==> config.mk <==
export PLATFORM = asap7
export DESIGN_NAME = div_seq
export DESIGN_NICKNAME = d
export VERILOG_FILES = /design/src/rtl/div_seq_pkg.sv /design/src/rtl/div_seq_fifo.sv /design/src/rtl/div_seq.sv
export SDC_FILE = /design/constraint.sdc
export NUM_CORES = 1
export LEC_CHECK = 0
export ABC_AREA = 1
export BUFFER_PORTS_ARGS = -buffer_cell BUFx2_ASAP7_75t_R
export CAP_MARGIN = 5
export CORE_ASPECT_RATIO = 0.75
export CORE_UTILIZATION = 45
export CORNER = BC
export DETAILED_ROUTE_END_ITERATION = 10
export PLACE_DENSITY_LB_ADDON = 0.25
export SLEW_MARGIN = 20
export SYNTH_ARGS = -nofsm -noshare
export SYNTH_HDL_FRONTEND = slang
export SYNTH_HIERARCHICAL = 1
export SYNTH_MINIMUM_KEEP_SIZE = 0
export SYNTH_SLANG_ARGS = --single-unit
==> constraint.sdc <==
# times in ps, capacitances in fF
create_clock -name clk -period 445 [get_ports clk]
set_input_delay 22.25 -clock clk [delete_from_list [all_inputs] [get_ports clk]]
set_output_delay 22.25 -clock clk [all_outputs]
set_load 1 [all_outputs]
==> src/rtl/div_seq_pkg.sv <==
// Shared types and constants for the div_seq operand sequencer.
// Optional statistics outputs are enabled with the DIV_SEQ_STATS_EN macro.
package div_seq_pkg;

  localparam int DATA_W            = 16;
  localparam int CNT_W             = 8;
  localparam int DEF_FIFO_DEPTH    = 4;
  localparam int DEF_SETTLE_CYCLES = 40;

  typedef enum logic [1:0] {
    ST_IDLE  = 2'd0,
    ST_START = 2'd1,
    ST_WAIT  = 2'd2,
    ST_HOLD  = 2'd3
  } state_t;

endpackage

==> src/rtl/div_seq_fifo.sv <==
// Operand buffer for div_seq: power-of-two depth, registered occupancy,
// combinational head read so the sequencer can load the head on pop.
module div_seq_fifo
  import div_seq_pkg::*;
#(
  parameter int DEPTH = DEF_FIFO_DEPTH,
  parameter int WIDTH = DATA_W
) (
  input  logic             clk,
  input  logic             rst,
  input  logic             push,
  input  logic             pop,
  input  logic [WIDTH-1:0] din,
  output logic [WIDTH-1:0] dout,
  output logic             full,
  output logic             empty
);

  localparam int              PTR_W    = $clog2(DEPTH);
  localparam logic [PTR_W:0]  FULL_CNT = (PTR_W + 1)'(DEPTH);

  logic [WIDTH-1:0] r_mem [DEPTH];
  logic [PTR_W-1:0] r_wr_ptr;
  logic [PTR_W-1:0] r_rd_ptr;
  logic [PTR_W:0]   r_count;
  logic             w_do_push;
  logic             w_do_pop;

  assign w_do_push = push && !full;
  assign w_do_pop  = pop && !empty;

  // NOTE: sequential state uses non-blocking assignments so every register
  // samples pre-edge values regardless of process ordering.
  always_ff @(posedge clk) begin
    if (rst) begin
      r_wr_ptr <= '0;
      r_rd_ptr <= '0;
      r_count  <= '0;
    end else begin
      if (w_do_push) r_wr_ptr <= r_wr_ptr + PTR_W'(1);
      if (w_do_pop)  r_rd_ptr <= r_rd_ptr + PTR_W'(1);
      case ({w_do_push, w_do_pop})
        2'b10:   r_count <= r_count + (PTR_W + 1)'(1);
        2'b01:   r_count <= r_count - (PTR_W + 1)'(1);
        default: r_count <= r_count;
      endcase
    end
  end

  // NOTE: storage is deliberately not reset; occupancy alone decides validity,
  // which keeps the array mappable to plain RAM/flops without reset fan-out.
  always_ff @(posedge clk) begin
    if (w_do_push) r_mem[r_wr_ptr] <= din;
  end

  assign dout  = r_mem[r_rd_ptr];
  assign full  = (r_count == FULL_CNT);
  assign empty = (r_count == '0);

endmodule

==> src/rtl/div_seq.sv <==
// Sequences buffered operands through an external fixed-latency divider.
// Define DIV_SEQ_STATS_EN to add the stat_done / stat_drop outputs.
module div_seq
  import div_seq_pkg::*;
#(
  parameter int FIFO_DEPTH    = DEF_FIFO_DEPTH,
  parameter int SETTLE_CYCLES = DEF_SETTLE_CYCLES
) (
  input  logic              clk,
  input  logic              rst,
  input  logic              in_valid,
  output logic              in_ready,
  input  logic [DATA_W-1:0] in_data,
  output logic [DATA_W-1:0] dv_x,
  output logic              dv_start,
  input  logic [DATA_W-1:0] dv_y,
  output logic              out_valid,
  input  logic              out_ready,
  output logic [DATA_W-1:0] out_data,
  output logic [DATA_W-1:0] out_x
`ifdef DIV_SEQ_STATS_EN
  ,
  output logic [15:0]       stat_done,
  output logic              stat_drop
`endif
);

  localparam logic [CNT_W-1:0] SETTLE_CNT = CNT_W'(SETTLE_CYCLES);
  localparam logic [CNT_W-1:0] CNT_ONE    = CNT_W'(1);

  state_t            r_state;
  state_t            w_next_state;
  logic              w_push;
  logic              w_pop;
  logic              w_full;
  logic              w_empty;
  logic [DATA_W-1:0] w_fifo_dout;
  logic              w_start;
  logic              w_capture;
  logic              w_out_valid;
  logic [DATA_W-1:0] r_dv_x;
  logic [CNT_W-1:0]  r_cnt;
  logic [DATA_W-1:0] r_out_data;
  logic [DATA_W-1:0] r_out_x;

  assign in_ready = !w_full;
  assign w_push   = in_valid && in_ready;

  div_seq_fifo #(
    .DEPTH (FIFO_DEPTH),
    .WIDTH (DATA_W)
  ) u_fifo (
    .clk   (clk),
    .rst   (rst),
    .push  (w_push),
    .pop   (w_pop),
    .din   (in_data),
    .dout  (w_fifo_dout),
    .full  (w_full),
    .empty (w_empty)
  );

  always_ff @(posedge clk) begin
    if (rst) r_state <= ST_IDLE;
    else     r_state <= w_next_state;
  end

  // NOTE: every output of this block gets a default first so no path leaves
  // a variable unassigned, which would otherwise infer a latch.
  always_comb begin
    w_next_state = r_state;
    w_pop        = 1'b0;
    w_start      = 1'b0;
    w_capture    = 1'b0;
    w_out_valid  = 1'b0;
    unique case (r_state)
      ST_IDLE: begin
        if (!w_empty) begin
          w_pop        = 1'b1;
          w_next_state = ST_START;
        end
      end
      ST_START: begin
        w_start      = 1'b1;
        w_next_state = ST_WAIT;
      end
      ST_WAIT: begin
        if (r_cnt == CNT_ONE) begin
          w_capture    = 1'b1;
          w_next_state = ST_HOLD;
        end
      end
      ST_HOLD: begin
        w_out_valid = 1'b1;
        if (out_ready) w_next_state = ST_IDLE;
      end
      default: w_next_state = ST_IDLE;
    endcase
  end

  // The divider sees dv_x for the whole START..WAIT window; it only changes on pop.
  always_ff @(posedge clk) begin
    if (rst) begin
      r_dv_x     <= '0;
      r_cnt      <= '0;
      r_out_data <= '0;
      r_out_x    <= '0;
    end else begin
      if (w_pop) r_dv_x <= w_fifo_dout;
      if (w_start) begin
        r_cnt <= SETTLE_CNT;
      end else if (r_state == ST_WAIT && r_cnt != '0) begin
        r_cnt <= r_cnt - CNT_ONE;
      end
      if (w_capture) begin
        r_out_data <= dv_y;
        r_out_x    <= r_dv_x;
      end
    end
  end

  assign dv_x      = r_dv_x;
  assign dv_start  = w_start;
  assign out_valid = w_out_valid;
  assign out_data  = r_out_data;
  assign out_x     = r_out_x;

`ifdef DIV_SEQ_STATS_EN
  logic [15:0] r_stat_done;

  always_ff @(posedge clk) begin
    if (rst)                          r_stat_done <= '0;
    else if (out_valid && out_ready)  r_stat_done <= r_stat_done + 16'd1;
  end

  assign stat_done = r_stat_done;
  assign stat_drop = in_valid && !in_ready;
`endif

endmodule

==> asap7_excerpts/config.mk <==
# From asap7/config.mk (excerpt)
# The design's config.mk overrides what is set with ?=.
export DONT_USE_CELLS          = *x1p*_ASAP7* *xp*_ASAP7*
export DONT_USE_CELLS          += SDF* ICG*
export IO_PLACER_H             ?= M4
export IO_PLACER_V             ?= M5
export PLACE_DENSITY ?= 0.60
export MIN_ROUTING_LAYER       ?= M2
export MIN_CLK_ROUTING_LAYER   ?= M4
export MAX_ROUTING_LAYER       ?= M7
==> asap7_excerpts/tech.lef <==
# From asap7/lef/asap7_tech_1x_201209.lef (excerpt)
LAYER M2
  TYPE ROUTING ;
  DIRECTION HORIZONTAL ;
  WIDTH 0.018 ;
  PITCH 0.045 0.036 ;
END M2
LAYER M3
  TYPE ROUTING ;
  DIRECTION VERTICAL ;
  PITCH 0.036 ;
  WIDTH 0.018 ;
END M3
LAYER M4
  TYPE ROUTING ;
  DIRECTION HORIZONTAL ;
  PITCH 0.048 ;
  WIDTH 0.024 ;
END M4
LAYER M5
  TYPE ROUTING ;
  DIRECTION VERTICAL ;
  PITCH 0.048 ;
  WIDTH 0.024 ;
END M5
LAYER M6
  TYPE ROUTING ;
  DIRECTION HORIZONTAL ;
  PITCH 0.064 ;
  WIDTH 0.032 ;
END M6
LAYER M7
  TYPE ROUTING ;
  DIRECTION VERTICAL ;
  PITCH 0.064 ;
  WIDTH 0.032 ;
  TYPE ROUTING ;
  DIRECTION VERTICAL ;
END M7
# From asap7/lef/asap7sc7p5t_28_R_1x_220121a.lef (excerpt)
SITE asap7sc7p5t
  CLASS CORE ;
  SIZE 0.054 BY 0.270 ;
END asap7sc7p5t
==> asap7_excerpts/setRC.tcl <==
# From asap7/setRC.tcl (excerpt)
# Resistance in kohm and capacitance in fF, per um of wire. Final timing uses extracted values instead.
set_layer_rc -layer M2 -resistance 4.62311E-02 -capacitance 1.84542E-01
set_layer_rc -layer M3 -resistance 3.63251E-02 -capacitance 1.53955E-01
set_layer_rc -layer M4 -resistance 2.03083E-02 -capacitance 1.89434E-01
set_layer_rc -layer M5 -resistance 1.93005E-02 -capacitance 1.71593E-01
set_layer_rc -layer M6 -resistance 1.18619E-02 -capacitance 1.76146E-01
set_layer_rc -layer M7 -resistance 1.25311E-02 -capacitance 1.47030E-01
set_wire_rc -signal -resistance 3.23151E-02 -capacitance 1.73323E-01
set_wire_rc -clock -resistance 5.13971E-02 -capacitance 1.44549E-01
==> asap7_excerpts/cells.lib <==
/* Excerpt of the cell library that the flow read, with its values unchanged. Cells: for some kinds
   of gate, the type with the most total area after synthesis (run 1). Some cells of the worst setup
   path after layout (run 1) are included. Delay tables are given for some arcs of that path. Of an
   arc's conditions, only those that set its delay on the path are kept. The other tables are
   samples, cut to their first index points. Units and nominal conditions, the same in each file,
   are given once. Other cells, attributes and tables are omitted. */
/* asap7/lib/NLDM/asap7sc7p5t_AO_RVT_FF_nldm_211120.lib.gz */
library (asap7sc7p5t_AO_RVT_FF_nldm_211120) {
  delay_model : table_lookup;
  capacitive_load_unit (1,ff);
  leakage_power_unit : "1pW";
  time_unit : "1ps";
  voltage_unit : "1V";
  nom_temperature : 0;
  nom_voltage : 0.77;
  operating_conditions (PVT_0P77V_0C) {
    process : 1;
    temperature : 0;
    voltage : 0.77;
  }
  cell (AO21x1_ASAP7_75t_R) {
    area : 0.08748;
    leakage_power () {
      value : 82.0151;
    }
    pin (Y) {
      direction : output;
      function : "(A1 * A2) + (B)";
    }
    pin (A1) {
      direction : input;
      capacitance : 0.620008;
    }
    pin (A2) {
      direction : input;
      capacitance : 0.634173;
    }
    pin (B) {
      direction : input;
      capacitance : 0.634463;
    }
  }
}
/* asap7/lib/NLDM/asap7sc7p5t_OA_RVT_FF_nldm_211120.lib.gz */
library (asap7sc7p5t_OA_RVT_FF_nldm_211120) {
  lu_table_template (delay_template_7x7_x1) {
    variable_1 : input_net_transition;
    variable_2 : total_output_net_capacitance;
  }
  cell (OA21x2_ASAP7_75t_R) {
    area : 0.10206;
    leakage_power () {
      value : 118.393;
    }
    pin (Y) {
      direction : output;
      function : "(A1 * B) + (A2 * B)";
      timing () {
        related_pin : "B";
        timing_sense : positive_unate;
        timing_type : combinational;
        when : "(A1 * !A2)";
        cell_rise (delay_template_7x7_x1) {
          index_1 ("5, 10, 20, 40, 80, 160, 320");
          index_2 ("1.44, 2.88, 5.76, 11.52, 23.04, 46.08, 92.16");
          values ( \
            "16.2206, 18.7715, 23.1502, 31.1067, 46.4611, 76.8978, 137.659", \
            "17.1387, 19.688, 24.067, 32.0298, 47.3849, 77.8255, 138.587", \
            "18.9316, 21.4773, 25.8598, 33.8223, 49.1643, 79.6105, 140.368", \
            "21.713, 24.3251, 28.7729, 36.8195, 52.1936, 82.6403, 143.418", \
            "25.7161, 28.3808, 32.8934, 40.9589, 56.4464, 86.9932, 147.727", \
            "31.0501, 33.8855, 38.5195, 46.6284, 62.1785, 92.6434, 153.608", \
            "37.5161, 40.666, 45.6937, 54.1401, 69.7116, 100.244, 161.192" \
          );
        }
      }
    }
    pin (A1) {
      direction : input;
      capacitance : 0.618357;
    }
    pin (A2) {
      direction : input;
      capacitance : 0.64849;
    }
    pin (B) {
      direction : input;
      capacitance : 0.636321;
    }
  }
}
/* asap7/lib/NLDM/asap7sc7p5t_SIMPLE_RVT_FF_nldm_211120.lib.gz */
library (asap7sc7p5t_SIMPLE_RVT_FF_nldm_250407) {
  power_lut_template (power_template_7x7) {
    variable_1 : input_transition_time;
    variable_2 : total_output_net_capacitance;
  }
  cell (NAND2x1_ASAP7_75t_R) {
    area : 0.08748;
    cell_leakage_power : 73.0228;
    leakage_power () {
      value : 73.0228;
    }
    pin (Y) {
      direction : output;
      function : "(!A) + (!B)";
      internal_power () {
        related_pin : "B";
        rise_power (power_template_7x7) {
          index_1 ("5, 10, 20");
          index_2 ("0.72, 1.44, 2.88");
          values ( \
            "0.258992, 0.283162, 0.305277", \
            "0.236216, 0.257186, 0.281577", \
            "0.228164, 0.240709, 0.257539" \
          );
        }
      }
    }
    pin (A) {
      direction : input;
      capacitance : 1.07898;
    }
    pin (B) {
      direction : input;
      capacitance : 1.08055;
    }
  }
  cell (NOR2x2_ASAP7_75t_R) {
    area : 0.1458;
    cell_leakage_power : 91.7483;
    leakage_power () {
      value : 91.7483;
    }
    pin (Y) {
      direction : output;
      function : "(!A * !B)";
    }
    pin (A) {
      direction : input;
      capacitance : 2.10831;
    }
    pin (B) {
      direction : input;
      capacitance : 2.22658;
    }
  }
}
/* asap7/lib/NLDM/asap7sc7p5t_SEQ_RVT_FF_nldm_220123.lib */
library (asap7sc7p5t_SEQ_RVT_FF_nldm_220123) {
  lu_table_template (delay_template_7x7) {
    variable_1 : input_net_transition;
    variable_2 : total_output_net_capacitance;
  }
  power_lut_template (passive_power_template_7x1) {
    variable_1 : input_transition_time;
  }
  cell (DFFHQNx1_ASAP7_75t_R) {
    area : 0.2916;
    leakage_power () {
      value : 150.698;
    }
    pin (QN) {
      direction : output;
      function : "IQN";
      timing () {
        related_pin : "CLK";
        timing_sense : non_unate;
        timing_type : rising_edge;
        cell_rise (delay_template_7x7) {
          index_1 ("5, 10, 20, 40, 80, 160, 320");
          index_2 ("0.72, 1.44, 2.88, 5.76, 11.52, 23.04, 46.08");
          values ( \
            "33.7549, 37.0862, 42.5329, 51.6495, 67.6078, 98.0141, 158.312", \
            "35.3278, 38.6193, 44.0722, 53.2093, 69.1807, 99.5755, 159.863", \
            "37.8917, 41.225, 46.6707, 55.7888, 71.7458, 102.15, 162.447", \
            "41.5975, 44.9369, 50.3807, 59.4977, 75.4545, 105.863, 166.15", \
            "46.4214, 49.7606, 55.2055, 64.3239, 80.2705, 110.691, 170.977", \
            "52.6827, 56.0193, 61.4665, 70.5944, 86.5556, 116.977, 177.287", \
            "60.1412, 63.481, 68.9239, 78.0464, 94.0076, 124.42, 184.711" \
          );
        }
      }
    }
    pin (CLK) {
      direction : input;
      capacitance : 0.52201;
      internal_power () {
        when : "(!D * !QN)";
        fall_power (passive_power_template_7x1) {
          index_1 ("5, 10");
          values ( \
            "0.729938, 0.724046" \
          );
        }
      }
    }
    pin (D) {
      direction : input;
      capacitance : 0.62135;
    }
    ff (IQN,IQNN) {
      clocked_on : "CLK";
      next_state : "!D";
    }
  }
}
**Cells and area after synthesis (run 1), for the excerpt's cell types**

Cells by type:

| library cell | count | total area (sq um) |
|---|---|---|
| DFFHQNx1 | 131 | 38.200 |
| NAND2x1 | 94 | 8.223 |
| OA21x2 | 65 | 6.634 |
| AO21x1 | 70 | 6.124 |
| NOR2x2 | 32 | 4.666 |
| other types (26) | 275 | 24.888 |
| total | 667 | 88.734 |

**Worst setup path after layout (run 1), arc by arc**

Loads are pin plus wire capacitance. Wire resistance can move a delay away from a plain table lookup.

- Path type: register -> register
- Clock arrival at the launching flip-flop: 59.7 ps

Arc by arc:

| library cell | pins | edge in and out | wire delay to the input (ps) | input transition (ps) | load (fF) | arc delay (ps) | arrival at the output (ps) |
|---|---|---|---|---|---|---|---|
| DFFHQNx1 | CLK to QN | rise to rise | 0.0 | 10.5 | 4.47 | 49.1 | 108.8 |
| INVx1 | A to Y | rise to fall | 0.2 | 36.1 | 4.53 | 22.2 | 131.2 |
| NOR2x1 | A to Y | fall to rise | 0.6 | 31.3 | 13.57 | 45.8 | 177.6 |
| NOR2x1 | A to Y | rise to fall | 0.6 | 85.9 | 12.83 | 59.8 | 238.0 |
| OAI21x1 | B to Y | fall to rise | 0.6 | 82.3 | 6.83 | 31.9 | 270.5 |
| NOR2x1 | B to Y | rise to fall | 1.2 | 48.8 | 4.45 | 26.0 | 297.6 |
| NAND2x1 | B to Y | fall to rise | 0.3 | 34.4 | 0.62 | 11.9 | 309.9 |
| AND2x2 | A to Y | rise to rise | 0.0 | 12.8 | 0.75 | 14.9 | 324.8 |
| OA21x2 | B to Y | rise to rise | 0.1 | 7.1 | 1.39 | 16.5 | 341.4 |

- Data arrival time: 341.5 ps
- Required time: 497.5 ps
- Setup slack: 156.0 ps

==> flow_summary.json, run 1 <==
{
  "placement.io_buffers": 86,
  "pre_cts_slack_ps": 152,
  "ff2ff_path_depth": 8,
  "cts_max_path_buffers": 2,
  "die_area_um2": 258,
  "worst-r2r-setup-slack_ps": 156,
  "grt_pass1_vias": 5427,
  "fp.coreArea_um2": 192,
  "critical_path_required_ps": 497,
  "synthTopCellsByArea": "DFFHQNx1_ASAP7_75t_R 43%, NAND2x1_ASAP7_75t_R 9.3%, OA21x2_ASAP7_75t_R 7.5%",
  "cts-buffers-inserted": 17,
  "synth_cell_type_count": 31,
  "power-per-cell-area_mw_per_mm2": 20500,
  "synth_area_leader_cell": "DFFHQNx1_ASAP7_75t_R",
  "worst_slew_slack_as_a_fraction_of_its_limit": 0.275,
  "holdWs_ps": 2.91,
  "synth_nets": 703,
  "cts.sink_count": 131,
  "critPathLaunchType": "register",
  "drt_iter0_markers": 99,
  "timing.setup.tns_ps": 0,
  "yosysTopAreaCellShare": 0.430,
  "start_util": 0.463,
  "report.final.hold_viol_count": 0,
  "grt_max_degree": 65,
  "placed_cells": 804,
  "worst_hold_path_type": "input pin to register",
  "hpwlAfterDp_mm": 1.06,
  "end_kind": "register",
  "worst_ep_arrival_time_ps": 341,
  "ys_warn_count": 33,
  "core_utilization_of_the_finished_layout": 0.548,
  "period_needed_ps": 289,
  "clkSlewWorstSetupHoldPaths_ps": 11,
  "tritoncts": "done",
  "power.leakage_nw": 65.2,
  "num_vias": 5920,
  "critical_path.max_fanout": 18,
  "drtAntennaViolNets": 0,
  "layout.nets": 855,
  "grt_overflow": 0,
  "worst_skew_pair.late_latency_ps": 61,
  "peakVddDrop_mv": 8.28,
  "setup_viol_count_final": 0,
  "post-cts-setup-buffers": 0,
  "htree_levels": 4,
  "place_congestion": 0.538,
  "antenna_cells_inserted": 0,
  "finClkSkew_ps": 3.67,
  "synth-seq-area-share": 0.430,
  "floorplan.die.height_um": 14.2,
  "drc_errors": 0,
  "final-max-slew-violation-count": 0,
  "unrepaired_setup_endpoints_after_global_routing": "no",
  "fin_cells": 920,
  "max_clock_freq_ghz": 3.46,
  "synth.ff_latch_count": 131,
  "std_cell_rows": 44,
  "totalWireLength_mm": 1.59,
  "area.growth.synth_to_final_pct": 18.6,
  "crit_type": "register to register",
  "io-pin-count": 87,
  "max_cap_violations": 0,
  "post_synth.cell_area_avg_um2": 0.133,
  "clk_tree_root_cell": "BUFx4_ASAP7_75t_R",
  "wire_length_of_the_first_global_routing_pass_mm": 2.58,
  "tightest_slew_ps": 232,
  "syn-cell-area_um2": 88.7,
  "outcome": "finished clean",
  "syn-instance-count": 667,
  "final_critical_path_setup_slack_ps": 156,
  "routed_via_density": 6.43,
  "post_route_cells_drive_above_1_share": 0.447,
  "holdPathStages": 5,
  "grtUsageTotal": 0.0775,
  "post-route-period-util": 0.649,
  "routed_wire_length_per_instance_um": 1.73,
  "first_pass_iters": 3,
  "die-width_um": 18.2
}
-- placed cells by master (no fill, tap or decap), drive strengths merged --
cell | synthesis | layout
AND3 | 3 | 3
NOR2 | 51 | 51
OA21 | 65 | 65
BUF | 40 | 199
OR3 | 1 | 1
XNOR2 | 1 | 1
AND4 | 1 | 1
AOI21 | 11 | 11
NAND2 | 99 | 99
AO21 | 70 | 70
XOR2 | 3 | 3
DFFHQN | 131 | 131
OR2 | 1 | 1
NAND3 | 6 | 6
INV | 74 | 80
OR4 | 16 | 16
AND2 | 38 | 38
OA211 | 17 | 17
OAI21 | 39 | 39
-- per-stage QoR --
step	total power, mW	area, um^2
after floorplan	1.58	88.7
after CTS	2.16	105
after global placement	1.66	93.8
after global routing	2.23	105
final	2.16	105
after detailed placement	1.67	93.8
-- critical path: stages, from the launching register on --
cell and delay [ps]:
DFFHQNx1_ASAP7_75t_R 49, INVx1_ASAP7_75t_R 22, NOR2x1_ASAP7_75t_R 46, NOR2x1_ASAP7_75t_R 60, OAI21x1_ASAP7_75t_R 32, NOR2x1_ASAP7_75t_R 26
NAND2x1_ASAP7_75t_R 12, AND2x2_ASAP7_75t_R 15, OA21x2_ASAP7_75t_R 17
-- path summary, 6_finish.rpt --
path / from / end
setup / recovery: u_fifo/r_count[2] / register
hold / removal: dv_y[9] / out_data[9]
setup reg to reg: u_fifo/r_count[2] / register
hold reg to reg: u_fifo/r_mem[3][2] / u_fifo/r_mem[3][2]
-- layout make-up --
| class | instances | area, um^2 |
|---|---|---|
| clock buffer | 26 | 4.80 |
| clock inverter | 6 | 0.467 |
| multi-input combinational | 422 | 43.1 |
| tap | 88 | 2.57 |
| inverter | 74 | 3.40 |
| timing repair buffer | 173 | 12.7 |
| sequential | 131 | 38.2 |
| fill | 954 | 86.6 |
-- logic make-up after synthesis --
kind of cell,share of synthesized area
AND/OR/NAND/NOR,0.247
AO/OA/AOI/OAI,0.232
flip-flops,0.430
buffers and inverters,0.0836
XOR/XNOR,0.00739
-- synthesized netlist by cell type --
master / instances
AND2x2_ASAP7_75t_R: 38
AND3x1_ASAP7_75t_R: 2
AND3x2_ASAP7_75t_R: 1
AND4x1_ASAP7_75t_R: 1
AO21x1_ASAP7_75t_R: 70
AOI21x1_ASAP7_75t_R: 11
BUFx2_ASAP7_75t_R: 19
BUFx3_ASAP7_75t_R: 5
BUFx4f_ASAP7_75t_R: 3
BUFx5_ASAP7_75t_R: 1
BUFx6f_ASAP7_75t_R: 12
DFFHQNx1_ASAP7_75t_R: 131
INVx1_ASAP7_75t_R: 71
INVx2_ASAP7_75t_R: 1
INVx3_ASAP7_75t_R: 1
INVx8_ASAP7_75t_R: 1
NAND2x1_ASAP7_75t_R: 94
NAND2x2_ASAP7_75t_R: 5
NAND3x1_ASAP7_75t_R: 5
NAND3x2_ASAP7_75t_R: 1
NOR2x1_ASAP7_75t_R: 19
NOR2x2_ASAP7_75t_R: 32
OA211x2_ASAP7_75t_R: 17
OA21x2_ASAP7_75t_R: 65
OAI21x1_ASAP7_75t_R: 39
OR2x2_ASAP7_75t_R: 1
OR3x1_ASAP7_75t_R: 1
OR4x1_ASAP7_75t_R: 16
XNOR2x2_ASAP7_75t_R: 1
XOR2x1_ASAP7_75t_R: 1
XOR2x2_ASAP7_75t_R: 2
-- flip-flops by register name, summed over array words and instances (netlist names), named ones only --
signal,flops
r_cnt,8
out_data,16
dv_x,16
u_fifo/r_rd_ptr,2
out_x,16
r_state,2
u_fifo/r_count,3
u_fifo/r_wr_ptr,2
u_fifo/r_mem,64
-- power breakdown --
group / leakage [nW] / switching [mW] / internal (mW)
Combinational: 40.4 / 0.399 / 0.418
Clock: 4.79 / 0.182 / 0.301
Sequential: 20.1 / 0.114 / 0.742
Total: 65.2 / 0.695 / 1.46
-- layer usage --
layer / track usage / routed length [um]
M2: 0.196 / 699
M3: 0.136 / 696
M4: 0.0274 / 149
M5: 0.0213 / 43
M6: 0 / 0
M7: 0 / 0
-- what timing repair did --
item | 4_1_cts | 5_1_grt
endpoints found under the hold margin | 86 | 4
resized for setup | 0 | 0
hold buffers | 80 | 4
Power figures use the tool's default switching activity.
==> run 2, diff against run 1 <==
==> constraint.sdc (replaced) <==
# times in ps, capacitances in fF
create_clock -name clk -period 273 [get_ports clk]
set_input_delay 13.65 -clock clk [delete_from_list [all_inputs] [get_ports clk]]
set_output_delay 13.65 -clock clk [all_outputs]
set_load 1 [all_outputs]
==> run 2 against run 1 <==
Net effect: non-clock buffer count grew 46; via count grew 3.9%; sequential power grew 64%.
==> flow_summary.json, run 2 (same netlist as run 1, synthesis figures left out) <==
{
  "placement.io_buffers": 86,
  "outcome": "finished clean",
  "worst_slew_slack_as_a_fraction_of_its_limit": 0.624,
  "routed_via_density": 6.37,
  "start_util": 0.463,
  "p_sw_mw": 1.16,
  "clk_tree_root_cell": "BUFx4_ASAP7_75t_R",
  "placed_cells": 813,
  "area.growth.synth_to_final_pct": 22.6,
  "grt_max_degree": 46,
  "cts.sink_count": 131,
  "netSwitchingFraction": 0.324,
  "floorplan.die.height_um": 14.2,
  "cell_by_cell_listing_of_the_critical_path": "NAND2x2 -> NOR2x1 -> INVx1 -> AND2x2 -> OAI21x1 -> NOR2x2 -> NAND2x2 -> NAND2x1 -> OA21x2 -> BUFx2",
  "critical_path_required_ps": 326,
  "drc_errors": 0,
  "final-max-slew-violation-count": 0,
  "power-per-cell-area_mw_per_mm2": 32700,
  "report.final.hold_viol_count": 0,
  "die-width_um": 18.2,
  "cts_max_path_buffers": 2,
  "power.leakage_nw": 68.6,
  "post-route-period-util": 0.957,
  "placement_stage_cell_area_um2": 94.9,
  "critPathLaunch": "u_fifo/r_count[0]",
  "wl_m2_um": 705,
  "grt_pass1_vias": 5845,
  "pwr-share-comb": 0.391,
  "critical_path.slowest_cell": "DFFHQNx1_ASAP7_75t_R",
  "antenna_cells_inserted": 0,
  "worst_skew_pair.late_latency_ps": 65,
  "final-seq-area_um2": 38.2,
  "critPathLaunchType": "register",
  "clkSlewWorstSetupHoldPaths_ps": 11,
  "power_mw": 3.56,
  "critical_path_depth": 10,
  "largest_register_ff_count": 64,
  "regMostFlops": "u_fifo/r_mem",
  "worst_r2r_startpoint": "u_fifo/r_count[0]",
  "fin_cells": 966,
  "timing.setup.tns_ps": 0,
  "wire_length_of_the_first_global_routing_pass_mm": 2.64,
  "grtUsageTotal": 0.0792,
  "drtAntennaViolNets": 0,
  "intPower_mw": 2.41,
  "finClkSkew_ps": 7.18,
  "period_needed_ps": 261,
  "std_cell_rows": 44,
  "peakVddDrop_mv": 9.82,
  "worst-r2r-setup-slack_ps": 12,
  "first_pass_iters": 4,
  "cts-buffers-inserted": 17,
  "critical_path.max_fanout": 32,
  "holdWs_ps": 2.18,
  "ctsResizeCount": 0,
  "crit_type": "register to register",
  "power_frac_clock": 0.217,
  "io-pin-count": 87,
  "combined_buffer_and_inverter_count_along_the_critical_path": 2,
  "drt_iter0_markers": 121,
  "slowest_delay_ps": 51,
  "n_fill_cell": 946,
  "seq_power_share": 0.392,
  "tritoncts": "done",
  "critPathTopFamily": "simple AND/OR/NAND/NOR gates",
  "unrepaired_setup_endpoints_after_global_routing": "no",
  "setup_viol_count_final": 0,
  "hpwlAfterDp_mm": 1.07,
  "setup.worst_path.end": "u_fifo/r_mem[1][10]",
  "max_clock_freq_ghz": 3.83,
  "end_kind": "register",
  "layout.cells.most_common_list": "210 x BUFx2_ASAP7_75t_R, 131 x DFFHQNx1_ASAP7_75t_R, 94 x NAND2x1_ASAP7_75t_R",
  "multiInputGateArea_um2": 43.1,
  "crit_path_frequent_cell": "NAND2x2_ASAP7_75t_R",
  "layout_commonest_cell": "BUFx2_ASAP7_75t_R",
  "post_route_cells_drive_above_1_share": 0.476,
  "rr_endpoint": "u_fifo/r_mem[1][10]",
  "final_area_um2": 109,
  "num_vias": 6149,
  "ff2ff_path_depth": 10,
  "worst_hold_path_type": "input pin to register",
  "layout.nets": 901,
  "worst_ep_arrival_time_ps": 314,
  "grt_overflow": 0,
  "die_area_um2": 258,
  "routed_wire_length_per_instance_um": 1.68,
  "totalWireLength_mm": 1.62,
  "max_cap_violations": 0,
  "place_congestion": 0.528,
  "m3_wirelength_um": 712,
  "fp.coreArea_um2": 192,
  "tightest_slew_ps": 120,
  "m4RoutedLength_um": 160,
  "htree_levels": 4
}
-- run 2: power groups by stage --
stage,Sequential [mW],Clock [mW],Combinational (mW)
3_5_place_dp,1.42,0,1.31
6_report,1.40,0.773,1.39
2_1_floorplan,1.39,0,1.18
4_1_cts,1.40,0.777,1.40
5_1_grt,1.41,0.803,1.46
3_3_place_gp,1.42,0,1.29
-- run 2: worst reg2reg max path: stages (launching register included) --
cell and delay [ps]:
DFFHQNx1_ASAP7_75t_R 51, NAND2x2_ASAP7_75t_R 20, NOR2x1_ASAP7_75t_R 10, INVx1_ASAP7_75t_R 10, AND2x2_ASAP7_75t_R 16, OAI21x1_ASAP7_75t_R 24
NOR2x2_ASAP7_75t_R 23, NAND2x2_ASAP7_75t_R 37, NAND2x1_ASAP7_75t_R 30, OA21x2_ASAP7_75t_R 18, BUFx2_ASAP7_75t_R 13
-- run 2: worst min-delay path by stage --
stage / from / endpoint / slack (ps) / cells after the start
after floorplan: rst / r_cnt[3] / 8 / 1
after global placement: dv_y[5] / out_data[5] / 31 / 3
after detailed placement: dv_y[5] / out_data[5] / 31 / 3
after CTS: dv_y[5] / out_data[5] / 0.4 / 6
after global routing: dv_y[10] / out_data[10] / 0.6 / 6
final: dv_y[2] / out_data[2] / 2 / 6
-- run 2: layout make-up --
type                            count  share of cell area
Multi-Input combinational cell    422               0.396
Sequential cell                   131               0.351
Timing Repair Buffer              219               0.151
Clock buffer                       25              0.0423
Inverter                           74              0.0312
Tap cell                           88              0.0236
Clock inverter                      7             0.00469
-- run 2: layer usage --
| metal | global-route usage | vias up | part of all wire |
|---|---|---|---|
| M7 | 0 | - | 0 |
| M6 | 0 | 0 | 0 |
| M5 | 0.0230 | 0 | 0.026 |
| M4 | 0.0315 | 56 | 0.099 |
| M3 | 0.143 | 265 | 0.44 |
| M2 | 0.192 | 3273 | 0.43 |
| M1 | - | 2555 | - |
-- run 2: timing repair --
item / 4_1_cts / 5_1_grt
endpoints found under the hold margin: 98 / 1
hold buffers: 120 / 1
setup buffers: 0 / 0
-- run 2: metrics by stage --
| step | worst slack [ps] | util |
|---|---|---|
| 3_3_place_gp | 28.8 | 0.495 |
| 2_1_floorplan | 27.2 | - |
| 4_1_cts | 17.0 | 0.567 |
| 5_1_grt | 1.85 | 0.567 |
| 3_5_place_dp | 24.2 | 0.495 |
| 6_report | 11.6 | 0.567 |
